$ cat src/rtl/vga_axil_pkg.sv
// Shared widths, bus types and FSM state encodings for the VGA AXI4-Lite slave.
package vga_axil_pkg;
  localparam int AXIL_ADDR_W   = 32;
  localparam int AXIL_DATA_W   = 32;
  localparam int NATIVE_ADDR_W = AXIL_ADDR_W - 2;

  typedef logic [AXIL_ADDR_W-1:0]   axil_addr_t;
  typedef logic [AXIL_DATA_W-1:0]   axil_data_t;
  typedef logic [NATIVE_ADDR_W-1:0] native_addr_t;

  typedef enum logic [1:0] {
    OKAY   = 2'b00,
    EXOKAY = 2'b01,
    SLVERR = 2'b10,
    DECERR = 2'b11
  } axil_resp_e;

  typedef enum logic [1:0] {
    W_IDLE = 2'd0,
    W_EXEC = 2'd1,
    W_RESP = 2'd2
  } wr_state_e;

  typedef enum logic [1:0] {
    R_IDLE = 2'd0,
    R_EXEC = 2'd1,
    R_CAPT = 2'd2,
    R_RESP = 2'd3
  } rd_state_e;
endpackage

$ cat src/rtl/axil_slave_rd_fsm.sv
// AXI4-Lite read path: AR handshake -> native read strobe -> capture data_i -> R response.
// Misaligned reads answer SLVERR with zero data when VGA_AXIL_SLVERR_EN is defined.
module axil_slave_rd_fsm
  import vga_axil_pkg::*;
(
  input  logic                     clk_i,
  input  logic                     arst_i,
  input  logic [AXIL_ADDR_W-1:0]   s_axil_araddr,
  input  logic                     s_axil_arvalid,
  output logic                     s_axil_arready,
  output logic [AXIL_DATA_W-1:0]   s_axil_rdata,
  output logic [1:0]               s_axil_rresp,
  output logic                     s_axil_rvalid,
  input  logic                     s_axil_rready,
  input  logic [AXIL_DATA_W-1:0]   data_i,
  output logic [NATIVE_ADDR_W-1:0] addr_read_o,
  output logic                     read_en_o
);

  rd_state_e    state_q, state_d;
  logic         arready_q, arready_d;
  logic         ar_err_q, ar_err_d;
  logic         ar_err;
  native_addr_t addr_q, addr_d;
  axil_data_t   rdata_q, rdata_d;
  axil_resp_e   rresp_q, rresp_d;
  logic         unused_addr_lsb;

`ifdef VGA_AXIL_SLVERR_EN
  assign ar_err = (s_axil_araddr[1:0] != 2'b00);
`else
  assign ar_err = 1'b0;
`endif
  assign unused_addr_lsb = ^s_axil_araddr[1:0];

  always_comb begin
    state_d  = state_q;
    ar_err_d = ar_err_q;
    addr_d   = addr_q;
    rdata_d  = rdata_q;
    rresp_d  = rresp_q;
    unique case (state_q)
      R_IDLE: begin
        if (s_axil_arvalid && arready_q) begin
          addr_d   = s_axil_araddr[AXIL_ADDR_W-1:2];
          ar_err_d = ar_err;
          state_d  = R_EXEC;
        end
      end
      R_EXEC: state_d = R_CAPT;
      R_CAPT: begin
        // data_i answers the strobe issued in R_EXEC one cycle later
        if (ar_err_q) begin
          rdata_d = '0;
          rresp_d = SLVERR;
        end else begin
          rdata_d = data_i;
          rresp_d = OKAY;
        end
        state_d = R_RESP;
      end
      R_RESP: begin
        if (s_axil_rready) state_d = R_IDLE;
      end
      default: state_d = R_IDLE;
    endcase
    arready_d = (state_d == R_IDLE);
  end

  always_ff @(posedge clk_i or posedge arst_i) begin
    if (arst_i) begin
      state_q   <= R_IDLE;
      arready_q <= 1'b0;
      ar_err_q  <= 1'b0;
      addr_q    <= '0;
      rdata_q   <= '0;
      rresp_q   <= OKAY;
    end else begin
      state_q   <= state_d;
      arready_q <= arready_d;
      ar_err_q  <= ar_err_d;
      addr_q    <= addr_d;
      rdata_q   <= rdata_d;
      rresp_q   <= rresp_d;
    end
  end

  assign s_axil_arready = arready_q;
  assign s_axil_rdata   = rdata_q;
  assign s_axil_rresp   = rresp_q;
  assign s_axil_rvalid  = (state_q == R_RESP);
  assign addr_read_o    = addr_q;
  assign read_en_o      = (state_q == R_EXEC) && !ar_err_q;

endmodule

$ cat src/rtl/axil_slave_fsm.sv
// AXI4-Lite slave for the VGA register bank: write FSM here, read FSM in axil_slave_rd_fsm.
// Define VGA_AXIL_SLVERR_EN to reject misaligned accesses with SLVERR.
module axil_slave_fsm
  import vga_axil_pkg::*;
(
  input  logic                     clk_i,
  input  logic                     arst_i,
  input  logic [AXIL_ADDR_W-1:0]   s_axil_awaddr,
  input  logic                     s_axil_awvalid,
  output logic                     s_axil_awready,
  input  logic [AXIL_DATA_W-1:0]   s_axil_wdata,
  input  logic [3:0]               s_axil_wstrb,
  input  logic                     s_axil_wvalid,
  output logic                     s_axil_wready,
  output logic [1:0]               s_axil_bresp,
  output logic                     s_axil_bvalid,
  input  logic                     s_axil_bready,
  input  logic [AXIL_ADDR_W-1:0]   s_axil_araddr,
  input  logic                     s_axil_arvalid,
  output logic                     s_axil_arready,
  output logic [AXIL_DATA_W-1:0]   s_axil_rdata,
  output logic [1:0]               s_axil_rresp,
  output logic                     s_axil_rvalid,
  input  logic                     s_axil_rready,
  input  logic [AXIL_DATA_W-1:0]   data_i,
  output logic [NATIVE_ADDR_W-1:0] addr_write_o,
  output logic [AXIL_DATA_W-1:0]   data_o,
  output logic                     write_en_o,
  output logic [NATIVE_ADDR_W-1:0] addr_read_o,
  output logic                     read_en_o
);

  wr_state_e    w_state_q, w_state_d;
  logic         awready_q, awready_d;
  logic         wready_q, wready_d;
  logic         aw_held_q, aw_held_d;
  logic         w_held_q, w_held_d;
  logic         aw_err_q, aw_err_d;
  logic         aw_err;
  native_addr_t addr_write_q, addr_write_d;
  axil_data_t   data_q, data_d;
  axil_resp_e   bresp_q, bresp_d;
  logic         unused_wr_bits;

`ifdef VGA_AXIL_SLVERR_EN
  assign aw_err = (s_axil_awaddr[1:0] != 2'b00);
`else
  assign aw_err = 1'b0;
`endif
  assign unused_wr_bits = ^{s_axil_wstrb, s_axil_awaddr[1:0]};

  // AW and W are collected independently; each ready stays low once its beat is held
  always_comb begin
    w_state_d    = w_state_q;
    aw_held_d    = aw_held_q;
    w_held_d     = w_held_q;
    aw_err_d     = aw_err_q;
    addr_write_d = addr_write_q;
    data_d       = data_q;
    bresp_d      = bresp_q;
    unique case (w_state_q)
      W_IDLE: begin
        if (s_axil_awvalid && awready_q) begin
          aw_held_d    = 1'b1;
          addr_write_d = s_axil_awaddr[AXIL_ADDR_W-1:2];
          aw_err_d     = aw_err;
        end
        if (s_axil_wvalid && wready_q) begin
          w_held_d = 1'b1;
          data_d   = s_axil_wdata;
        end
        if (aw_held_d && w_held_d) begin
          aw_held_d = 1'b0;
          w_held_d  = 1'b0;
          w_state_d = W_EXEC;
        end
      end
      W_EXEC: begin
        if (aw_err_q) bresp_d = SLVERR;
        else          bresp_d = OKAY;
        w_state_d = W_RESP;
      end
      W_RESP: begin
        if (s_axil_bready) w_state_d = W_IDLE;
      end
      default: w_state_d = W_IDLE;
    endcase
    awready_d = (w_state_d == W_IDLE) && !aw_held_d;
    wready_d  = (w_state_d == W_IDLE) && !w_held_d;
  end

  always_ff @(posedge clk_i or posedge arst_i) begin
    if (arst_i) begin
      w_state_q    <= W_IDLE;
      awready_q    <= 1'b0;
      wready_q     <= 1'b0;
      aw_held_q    <= 1'b0;
      w_held_q     <= 1'b0;
      aw_err_q     <= 1'b0;
      addr_write_q <= '0;
      data_q       <= '0;
      bresp_q      <= OKAY;
    end else begin
      w_state_q    <= w_state_d;
      awready_q    <= awready_d;
      wready_q     <= wready_d;
      aw_held_q    <= aw_held_d;
      w_held_q     <= w_held_d;
      aw_err_q     <= aw_err_d;
      addr_write_q <= addr_write_d;
      data_q       <= data_d;
      bresp_q      <= bresp_d;
    end
  end

  assign s_axil_awready = awready_q;
  assign s_axil_wready  = wready_q;
  assign s_axil_bresp   = bresp_q;
  assign s_axil_bvalid  = (w_state_q == W_RESP);
  assign addr_write_o   = addr_write_q;
  assign data_o         = data_q;
  assign write_en_o     = (w_state_q == W_EXEC) && !aw_err_q;

  axil_slave_rd_fsm u_rd_fsm (
    .clk_i          (clk_i),
    .arst_i         (arst_i),
    .s_axil_araddr  (s_axil_araddr),
    .s_axil_arvalid (s_axil_arvalid),
    .s_axil_arready (s_axil_arready),
    .s_axil_rdata   (s_axil_rdata),
    .s_axil_rresp   (s_axil_rresp),
    .s_axil_rvalid  (s_axil_rvalid),
    .s_axil_rready  (s_axil_rready),
    .data_i         (data_i),
    .addr_read_o    (addr_read_o),
    .read_en_o      (read_en_o)
  );

endmodule

$ cat config.mk
export PLATFORM = ihp-sg13g2
export DESIGN_NAME = axil_slave_fsm
export DESIGN_NICKNAME = d
export VERILOG_FILES = /design/src/rtl/vga_axil_pkg.sv /design/src/rtl/axil_slave_rd_fsm.sv /design/src/rtl/axil_slave_fsm.sv
export SDC_FILE = /design/constraint.sdc
export NUM_CORES = 1
export LEC_CHECK = 0
export ABC_CLOCK_PERIOD_IN_PS = 3800
export BUFFER_PORTS_ARGS = -buffer_cell sg13g2_buf_2
export CAP_MARGIN = 25
export CORE_ASPECT_RATIO = 1.4
export CORE_MARGIN = 20
export CORE_UTILIZATION = 47
export DETAILED_ROUTE_END_ITERATION = 12
export HOLD_SLACK_MARGIN = 0.02
export PLACE_DENSITY_LB_ADDON = 0.05
export SETUP_SLACK_MARGIN = 0.02
export SLEW_MARGIN = 5
export SYNTH_ARGS = -nofsm -noshare
export SYNTH_HDL_FRONTEND = slang
export SYNTH_SLANG_ARGS = --single-unit
export TNS_END_PERCENT = 20
$ cat constraint.sdc
create_clock -name clk_i -period 3.8 [get_ports clk_i]
set_clock_uncertainty 0.2 [all_clocks]
set_input_delay 0.57 -clock clk_i [delete_from_list [all_inputs] [get_ports clk_i]]
set_output_delay 0.57 -clock clk_i [all_outputs]
set_load 0.02 [all_outputs]
==> run_results.csv, run 1 <==
group,metric,value,unit
detailed_routing,drt_pre_antenna_iters,6,
power,switching_share,24.10,%
logic_synthesis,ys_ff_latch,133,
worst_hold_path,hold_start,"w_held_q",
detailed_routing,routed_wl,21150,um
setup_path,reg2reg_setup_slack,2.03,ns
sta,finalHoldViolCount,0,
power,comb_power_share,26.9,%
logic_synthesis,synth_flop_cell,"dfrbpq_1",
worst_hold_path,min_to,"s_axil_wready",
detailed_routing,wl_metal3,10050,um
detailed_routing,vias,3469,
clock_tree,clk_path_buf_depth,3,
clock_tree,clk_pin_slew,0.02,ns
logic_synthesis,yosysTopAreaCellShare,68.53,%
cells_and_area,multiInputGateArea,0.002524,mm2
detailed_routing,drc,0,
logic_synthesis,ys_warn_count,1,
placed_design,dpl_cell_area,0.01172,mm2
clock_tree,cts_max_level,5,
logic_synthesis,avgSynthCellArea,30.87,um2
job,maxCapViolCount,0,
setup_path,path_class,"flip-flop to flip-flop",
sta,fmax,565.9,MHz
setup_path,cp.buffers_inverters,3,
clock_tree,numCtsBuffers,49,
clock_tree,cts_resized,0,
sta,fin_crit,1.767,ns
sta,relSlewSlack,88.76,%
sta,setup_tns,0,ns
detailed_routing,vias_per_cell,5.387,
detailed_routing,drt-initial-drc-count,65,
placed_design,dp_hpwl,17290,um
cells_and_area,layout.nets,780,
cells_and_area,fill_cells,895,
global_route,track_usage,8.455,%
sta,drv_fanout,1,
logic_synthesis,ys_types,21,
setup_path,max_stage_delay,0.25,ns
cells_and_area,diodes,0,
global_route,overflow,0,
worst_hold_path,min_path_type,"flip-flop to flip-flop",
sta,fin_hold_ws,0.07617,ns
floorplan,io_pins,274,
logic_synthesis,synthTopCellsByArea,"dfrbpq_1 69%, mux2_1 23%, buf_16 2.9%",
power,leakagePower,508.8,nW
floorplan,rows,43,
cells_and_area,final_area,0.01325,mm2
setup_path,critical_path_required,3.84,ns
power,p_int,0.005002,W
detailed_routing,postRouteAntennaNets,0,
logic_synthesis,synth_largest_area_cell,"dfrbpq_1",
clock_tree,root_buffer,"buf_8",
logic_synthesis,netlist_area,0.009507,mm2
clock_tree,numClockSinks,133,
placed_design,portBuffers,261,
run_status,violations,"max-fanout violations",
cells_and_area,synthToLayoutAreaGrowth,39.39,%
logic_synthesis,ys_seq_area_share,68.53,%
detailed_routing,dr.max_layer_used,"Metal4",
cells_and_area,drive_gt1_share,48.91,%
sta,setup_viol,0,
setup_path,r2r_start,"w_state_q[0]",
setup_path,cp-end-kind,"flip-flop",
setup_path,crit_path_max_fanout,8,
clock_tree,cts_hold_buffers,0,
sta,slew_viol_final,0,
setup_path,worstSetupStartpointType,"flip-flop",
setup_path,crit_top_cell,"buf_1",
floorplan,dieArea,0.03337,mm2
setup_path,worstPathArrival,1.81,ns
run_status,status,"complete, but fails checks",
power,seqPwrFrac,46.8,%
clock_tree,cts_tree,"built",
clock_tree,insertion_delay,0.36,ns
logic_synthesis,syn_inst,308,
floorplan,die_h,208.3,um
setup_path,r2r-end,"addr_write_o[11]",
floorplan,core-area,0.01950,mm2
floorplan,start_util,48.74,%
setup_path,crit_chain,"nor2_2 > and3_1 > buf_1 > buf_1 > buf_1 > mux2_1",
global_route,grt_pass1_vias,4054,
global_route,grt_pass1_wl,30250,um
setup_path,r2r_cells,6,
global_route,antenna_found_initial,0,
floorplan,taps,0,
setup_path,slowest_stage,"and3_1",
cells_and_area,fin_util,67.94,%
detailed_routing,metal4WireLength,60,um
cells_and_area,layout.area.seq,0.006516,mm2
detailed_routing,wire_per_inst,32.84,um
logic_synthesis,ys_top_cells_by_count,"133 x dfrbpq_1, 122 x mux2_1, 7 x nor2b_1, 6 x buf_16, 6 x buf_4",
placed_design,gp_congestion,0.6021,
power,peakVddDrop,5.976,mV
floorplan,die_x,160.2,um
sta,tightest_slew,0.2819,ns
setup_path,crit_family,"buffers and inverters",
logic_synthesis,synth.most_common_cell,"dfrbpq_1",
sta,rsz0062_at_grt,"no",
clock_tree,cts_setup_buffers,0,
power,switching_power,0.001588,W
sta,period_share,46.51,%
power,p_per_area,497.3,mW/mm2
worst_hold_path,hold_depth,1,
power,clkPwrFrac,26.3,%
detailed_routing,drt-metal2-wl,11040,um
global_route,grt_start_max_net_pins,17,
[area by class of cell]
cell class | count | share of cell area, %
Sequential cell | 133 | 49.16
Timing Repair Buffer | 298 | 19.89
Multi-Input combinational cell | 152 | 19.04
Clock buffer | 49 | 11.35
Tie cell | 4 | 0.2191
Clock inverter | 5 | 0.2054
Inverter | 3 | 0.1232
[worst max-delay path by stage]
stage | start | slack [ns] | depth (start not counted) | to
2_1_floorplan | arst_i | 0.55 | 1 | addr_write_o[0]
3_3_place_gp | s_axil_awvalid | 1.75 | 6 | addr_write_o[10]
3_5_place_dp | s_axil_awvalid | 1.71 | 6 | addr_write_o[21]
4_1_cts | w_state_q[0] | 1.99 | 6 | addr_write_o[10]
5_1_grt | w_state_q[0] | 1.88 | 6 | addr_write_o[10]
6_report | w_state_q[0] | 2.03 | 6 | addr_write_o[11]
[per-stage QoR]
stage / power, W / std cells / worst slack [ns]
after detailed placement: 0.004896 / 590 / 1.711
after global routing: 0.006852 / 644 / 1.883
after global placement: 0.004866 / 590 / 1.754
final: 0.006591 / 644 / 2.033
after floorplan: 0.004257 / 311 / 0.5497
after CTS: 0.006650 / 644 / 1.992
[routing by layer]
metal   up-vias  track usage (%)
Metal5        -                0
Metal1     1859                -
Metal2     1592            20.45
Metal3       18            14.16
Metal4        0                0
[power by group through the flow]
| stage | logic, W | clock network (W) | registers [W] |
|---|---|---|---|
| after floorplan | 0.000810 | 0 | 0.00345 |
| after global placement | 0.00178 | 0 | 0.00309 |
| after detailed placement | 0.00180 | 0 | 0.00309 |
| after CTS | 0.00180 | 0.00175 | 0.00309 |
| after global routing | 0.00190 | 0.00182 | 0.00314 |
| final | 0.00177 | 0.00173 | 0.00308 |
[sequential cells by signal, indices dropped and copies added (netlist names)]
name                     flops
u_rd_fsm.addr_read_o        30
w_state_q                    2
u_rd_fsm.s_axil_rdata       32
u_rd_fsm.s_axil_arready      1
data_o                      32
w_held_q                     1
u_rd_fsm.state_q             2
aw_held_q                    1
s_axil_awready               1
addr_write_o                30
s_axil_wready                1
[kinds of logic (layout without fill, tap and decap cells)]
group / Yosys count / in the layout / share of synthesized area, %
other: 1 / 4 / 0.07634
flip-flops: 133 / 133 / 68.53
buffers and inverters: 22 / 355 / 4.847
AO/OA/AOI/OAI: 5 / 5 / 0.5153
multiplexers: 125 / 125 / 23.91
AND/OR/NAND/NOR: 22 / 22 / 2.118
[layout by cell type, fill, tap and decap left out]
| master | instances |
|---|---|
| tielo | 4 |
| a21o_1 | 1 |
| nor3_1 | 3 |
| dfrbpq_1 | 133 |
| mux2_1 | 122 |
| nand3_1 | 1 |
| nor2b_1 | 7 |
| buf_8 | 33 |
| and2_1 | 2 |
| nand2_2 | 1 |
| nand2_1 | 3 |
| a21oi_1 | 4 |
| buf_16 | 16 |
| buf_1 | 37 |
| mux2_2 | 3 |
| nor2_2 | 1 |
| buf_2 | 261 |
| inv_1 | 8 |
| and3_1 | 2 |
| nor2_1 | 2 |
Power figures use the tool's default switching activity.
==> inputs of run 2 (changes only) <==
--- a/config.mk
+++ b/config.mk
@@ -5,7 +5,7 @@
 export SDC_FILE = /design/constraint.sdc
 export NUM_CORES = 1
 export LEC_CHECK = 0
-export ABC_CLOCK_PERIOD_IN_PS = 3800
+export ABC_CLOCK_PERIOD_IN_PS = 1800
 export BUFFER_PORTS_ARGS = -buffer_cell sg13g2_buf_2
 export CAP_MARGIN = 25
 export CORE_ASPECT_RATIO = 1.4
==> constraint.sdc (replaced) <==
create_clock -name clk_i -period 1.8 [get_ports clk_i]
set_clock_uncertainty 0.2 [all_clocks]
set_input_delay 0.27 -clock clk_i [delete_from_list [all_inputs] [get_ports clk_i]]
set_output_delay 0.27 -clock clk_i [all_outputs]
set_load 0.02 [all_outputs]
==> run_results.csv, run 2 (synthesized netlist as in run 1, its figures left out) <==
group,metric,value,unit
cells_and_area,diodes,0,
power,leakagePower,437.0,nW
setup_path,path_class,"flip-flop to flip-flop",
clock_tree,clk_pin_slew,0.02,ns
clock_tree,numCtsBuffers,49,
detailed_routing,vias,4104,
sta,setup_viol,0,
detailed_routing,drt-initial-drc-count,134,
setup_path,cp-end-kind,"flip-flop",
cells_and_area,layout.nets,919,
clock_tree,numClockSinks,133,
global_route,grt_pass1_wl,37340,um
sta,fin_crit,1.456,ns
clock_tree,cts_tree,"built",
run_status,violations,"max-fanout violations",
cells_and_area,fill_cells,649,
worst_hold_path,hold_depth,1,
placed_design,dp_hpwl,17480,um
sta,finalHoldViolCount,0,
floorplan,io_pins,274,
sta,rsz0062_at_grt,"no",
global_route,antenna_found_initial,0,
placed_design,portBuffers,261,
setup_path,worstPathArrival,1.50,ns
setup_path,r2r_start,"u_rd_fsm.state_q[1]",
setup_path,max_stage_delay,0.40,ns
sta,period_share,80.89,%
sta,drv_fanout,1,
setup_path,worstSetupStartpointType,"flip-flop",
setup_path,r2r_cells,3,
detailed_routing,wire_per_inst,32.59,um
clock_tree,root_buffer,"buf_8",
cells_and_area,synthToLayoutAreaGrowth,63.02,%
setup_path,r2r-end,"u_rd_fsm.s_axil_rdata[14]",
global_route,grt_pass1_vias,4676,
setup_path,reg2reg_setup_slack,0.34,ns
detailed_routing,drc,0,
power,p_per_area,926.1,mW/mm2
worst_hold_path,min_to,"s_axil_awready",
placed_design,dp_cells,597,
clock_tree,clk_path_buf_depth,3,
cells_and_area,final_common_cell,"buf_2",
sta,fmax,686.8,MHz
sta,setup_tns,0,ns
cells_and_area,fin_util,79.46,%
setup_path,cp.buffers_inverters,1,
cells_and_area,final_cell_mix,"267 x buf_2, 133 x dfrbpq_1, 132 x dlygate4sd3_1",
sta,slew_viol_final,0,
sta,fin_hold_ws,0.06748,ns
cells_and_area,drive_gt1_share,41.38,%
clock_tree,cts_max_level,5,
floorplan,die_h,208.3,um
placed_design,gp_congestion,0.6066,
cells_and_area,instances_no_fill,783,
setup_path,crit_path_max_fanout,8,
detailed_routing,drt_pre_antenna_iters,4,
sta,relSlewSlack,83.07,%
floorplan,taps,0,
setup_path,critical_path_required,1.84,ns
floorplan,core-area,0.01950,mm2
worst_hold_path,min_path_type,"flip-flop to flip-flop",
global_route,track_usage,10.29,%
run_status,status,"complete, but fails checks",
clock_tree,insertion_delay,0.36,ns
clock_tree,cts_setup_buffers,0,
floorplan,rows,43,
detailed_routing,vias_per_cell,5.241,
floorplan,dieArea,0.03337,mm2
setup_path,slowest_stage,"nor2b_1",
detailed_routing,routed_wl,25520,um
floorplan,die_x,160.2,um
clock_tree,cts_resized,0,
sta,tightest_slew,0.4246,ns
worst_hold_path,hold_start,"aw_held_q",
power,peakVddDrop,20.98,mV
global_route,overflow,0,
floorplan,start_util,48.74,%
detailed_routing,postRouteAntennaNets,0,
setup_path,crit_chain,"nor2b_1 > buf_1 > mux2_1",
global_route,grt_start_max_net_pins,17,
job,maxCapViolCount,0,
setup_path,crit_family,"simple AND/OR/NAND/NOR gates",
run 2: worst max path at each step:
stage / to / slack [ns] / startpoint / cells after the start
finish: u_rd_fsm.s_axil_rdata[14] / 0.34 / u_rd_fsm.state_q[1] / 3
floorplan: addr_write_o[0] / 0.54 / arst_i / 1
detailed placement: u_rd_fsm.s_axil_rdata[14] / 0.35 / u_rd_fsm.state_q[1] / 3
global placement: u_rd_fsm.s_axil_rdata[17] / 0.41 / u_rd_fsm.state_q[1] / 3
CTS: u_rd_fsm.s_axil_rdata[14] / 0.35 / u_rd_fsm.state_q[1] / 3
global route: u_rd_fsm.s_axil_rdata[17] / 0.27 / u_rd_fsm.state_q[1] / 3
run 2: cell type report:
cell class	count	area [um2]	area share, %
Inverter	3	21.77	0.1405
Tie cell	4	29.03	0.1873
Multi-Input combinational cell	152	2524	16.28
Clock buffer	49	1504	9.705
Clock inverter	5	27.22	0.1756
Sequential cell	133	6516	42.04
Timing Repair Buffer	437	4877	31.47
run 2: metrics by stage:
| stage | setup slack, ns | power [W] | area (um2) |
|---|---|---|---|
| 5_1_grt | 0.2686 | 0.01487 | 15500 |
| 3_3_place_gp | 0.4112 | 0.01031 | 11810 |
| 6_report | 0.3440 | 0.01435 | 15500 |
| 3_5_place_dp | 0.3478 | 0.01039 | 11810 |
| 4_1_cts | 0.3531 | 0.01431 | 15480 |
| 2_1_floorplan | 0.5440 | 0.008957 | 9535 |
run 2: layer usage:
metal / track usage (%) / share of wire (%) / vias to the layer above / routed length [um]
Metal2: 27.20 / 56 / 1916 / 14250
Metal4: 0 / 0.97 / 2 / 247
Metal5: 0 / 0.28 / - / 72
Metal1: - / - / 2143 / -
Metal3: 15.49 / 43 / 43 / 10950
run 2: timing repair:
action	4_1_cts	5_1_grt
hold buffers	131	1
setup endpoints to repair	0	0
hold endpoints to repair	136	2
run 2: power breakdown:
group          total [W]  switching [W]  internal [W]
Clock            0.00369        0.00106       0.00264
Sequential       0.00655       0.000526       0.00603
Combinational    0.00411        0.00199       0.00211
Total             0.0144        0.00358        0.0108
==> inputs of run 3 (changes only) <==
--- a/config.mk
+++ b/config.mk
@@ -5,12 +5,12 @@
 export SDC_FILE = /design/constraint.sdc
 export NUM_CORES = 1
 export LEC_CHECK = 0
-export ABC_CLOCK_PERIOD_IN_PS = 1800
+export ABC_CLOCK_PERIOD_IN_PS = 1300
 export BUFFER_PORTS_ARGS = -buffer_cell sg13g2_buf_2
 export CAP_MARGIN = 25
 export CORE_ASPECT_RATIO = 1.4
 export CORE_MARGIN = 20
-export CORE_UTILIZATION = 47
+export CORE_UTILIZATION = 43
 export DETAILED_ROUTE_END_ITERATION = 12
 export HOLD_SLACK_MARGIN = 0.02
 export PLACE_DENSITY_LB_ADDON = 0.05
==> constraint.sdc (replaced) <==
create_clock -name clk_i -period 1.3 [get_ports clk_i]
set_clock_uncertainty 0.2 [all_clocks]
set_input_delay 0.195 -clock clk_i [delete_from_list [all_inputs] [get_ports clk_i]]
set_output_delay 0.195 -clock clk_i [all_outputs]
set_load 0.02 [all_outputs]
==> run_results.csv, run 3 (synthesized netlist as in run 1, its figures left out) <==
group,metric,value,unit
sta,fin_hold_ws,0.06354,ns
cells_and_area,final_cell_mix,"278 x buf_2, 133 x dfrbpq_1, 132 x dlygate4sd3_1",
sta,drv_fanout,1,
floorplan,core-area,0.02131,mm2
cells_and_area,instances_no_fill,789,
placed_design,dp_hpwl,17500,um
sta,period_share,94.70,%
sta,relSlewSlack,90.72,%
floorplan,io_pins,274,
setup_path,path_class,"input port to flip-flop",
floorplan,start_util,44.61,%
sta,rsz0062_at_grt,"yes",
floorplan,taps,0,
setup_path,crit_top_cell,"dlygate4sd3_1",
floorplan,die_h,215.9,um
power,peakVddDrop,26.31,mV
setup_path,worstSetupStartpointType,"input port",
sta,slew_viol_final,0,
global_route,track_usage,9.012,%
clock_tree,clk_pin_slew,0.03,ns
cells_and_area,drive_gt1_share,43.60,%
cells_and_area,diodes,0,
detailed_routing,drc,0,
placed_design,dp_cells,602,
detailed_routing,postRouteAntennaNets,0,
detailed_routing,vias_per_cell,5.091,
clock_tree,cts_max_level,5,
detailed_routing,vias,4017,
detailed_routing,wl_metal3,10790,um
global_route,grt_pass1_vias,4617,
clock_tree,clk_path_buf_depth,3,
clock_tree,numClockSinks,133,
setup_path,cp-end-kind,"flip-flop",
clock_tree,numCtsBuffers,49,
cells_and_area,synthToLayoutAreaGrowth,64.54,%
setup_path,crit_path_max_fanout,2,
setup_path,crit_family,"buffers and inverters",
setup_path,crit_chain,"dlygate4sd3_1 > buf_2 > nand2_1 > mux2_1 > a21oi_1 > dlygate4sd3_1",
setup_path,max_stage_delay,0.37,ns
power,p_per_area,1264,mW/mm2
worst_hold_path,min_path_type,"flip-flop to flip-flop",
global_route,antenna_found_initial,0,
clock_tree,insertion_delay,0.36,ns
run_status,violations,"max-fanout violations",
clock_tree,cts_tree,"built",
setup_path,worstPathArrival,1.27,ns
sta,fin_crit,1.231,ns
setup_path,critical_path_required,1.34,ns
detailed_routing,drt-metal2-wl,12810,um
placed_design,portBuffers,261,
sta,setup_viol,0,
sta,setup_tns,0,ns
detailed_routing,wire_per_inst,30.31,um
setup_path,slowest_stage,"dlygate4sd3_1",
placed_design,gp_congestion,0.6242,
global_route,grt_pass1_wl,35130,um
clock_tree,root_buffer,"buf_8",
floorplan,die_x,165.7,um
detailed_routing,drt-initial-drc-count,155,
cells_and_area,layout.nets,925,
detailed_routing,routed_wl,23920,um
floorplan,rows,45,
detailed_routing,metal4WireLength,321,um
sta,tightest_slew,0.2326,ns
sta,finalHoldViolCount,0,
cells_and_area,final_common_cell,"buf_2",
setup_path,cp.buffers_inverters,3,
detailed_routing,drt_pre_antenna_iters,4,
power,leakagePower,545.4,nW
job,maxCapViolCount,0,
sta,fmax,812.3,MHz
global_route,grt_start_max_net_pins,17,
global_route,overflow,0,
run_status,status,"complete, but fails checks",
floorplan,dieArea,0.03577,mm2
==> run 3: cell types whose count changed in the layout (fill, tap and decap cells not counted) <==
cell,before,now
and3_1,2,1
and3_2,0,1
buf_1,36,24
buf_2,267,278
buf_4,1,5
buf_8,34,37
nor2b_1,7,6
nor2b_2,0,1
==> run 3: power by group <==
part	switching (W)	total, W	internal, W
Combinational	0.00267	0.00568	0.00301
Clock	0.00140	0.00505	0.00365
Sequential	0.000694	0.00904	0.00835
==> run 3: path summary, 6_finish.rpt <==
path,start,slack [ns],depth (start not counted),endpoint
min in group asynchronous,arst_i,0.27,3,aw_held_q
worst min register to register,w_held_q,0.06,1,s_axil_wready
max in group asynchronous,arst_i,0.18,5,addr_write_o[20]
worst max register to register,u_rd_fsm.state_q[0],0.09,4,u_rd_fsm.s_axil_arready
worst max-delay path,s_axil_rready,0.07,6,u_rd_fsm.s_axil_arready
worst min-delay path,w_held_q,0.06,1,s_axil_wready
==> run 3: cell type report <==
class                      count  area (um2)
tie                            4       29.03
clock buffer                  49        1504
sequential                   133        6516
timing repair buffer         443        5019
inverter                       3       21.77
fill                         783        5666
multi-input combinational    152        2527
clock inverter                 5       27.22
==> run 3: through the flow <==
stage	total power, W	util, %	instance area, um2	worst slack [ns]
after detailed placement	0.01446	56.04	11940	0.02232
after global placement	0.01441	56.04	11940	0.05729
final	0.01977	73.41	15640	0.06895
after CTS	0.01987	73.34	15630	0.04874
after floorplan	0.01240	-	9535	0.1190
after global routing	0.02058	73.41	15640	0.007577
==> run 3: timing repair <==
action,CTS,global route
setup buffers,0,1
resized for setup,1,3
hold buffers,132,0
endpoints found under the hold margin,147,0
pin swaps,0,3
endpoints found under the setup margin,5,17
==> run 3: worst register-to-register path, stage delays in order, from the launching register on <==
cell and delay (ns):
dfrbpq_1 0.23, nand2_1 0.10, mux2_1 0.14, a21oi_1 0.06, dlygate4sd3_1 0.37
==> run 3: routing by layer <==
layer   part of all wire, %  track usage [%]
Metal2                   54            22.68
Metal3                   45            14.29
Metal4                  1.3           0.2338
Metal5                    0                0
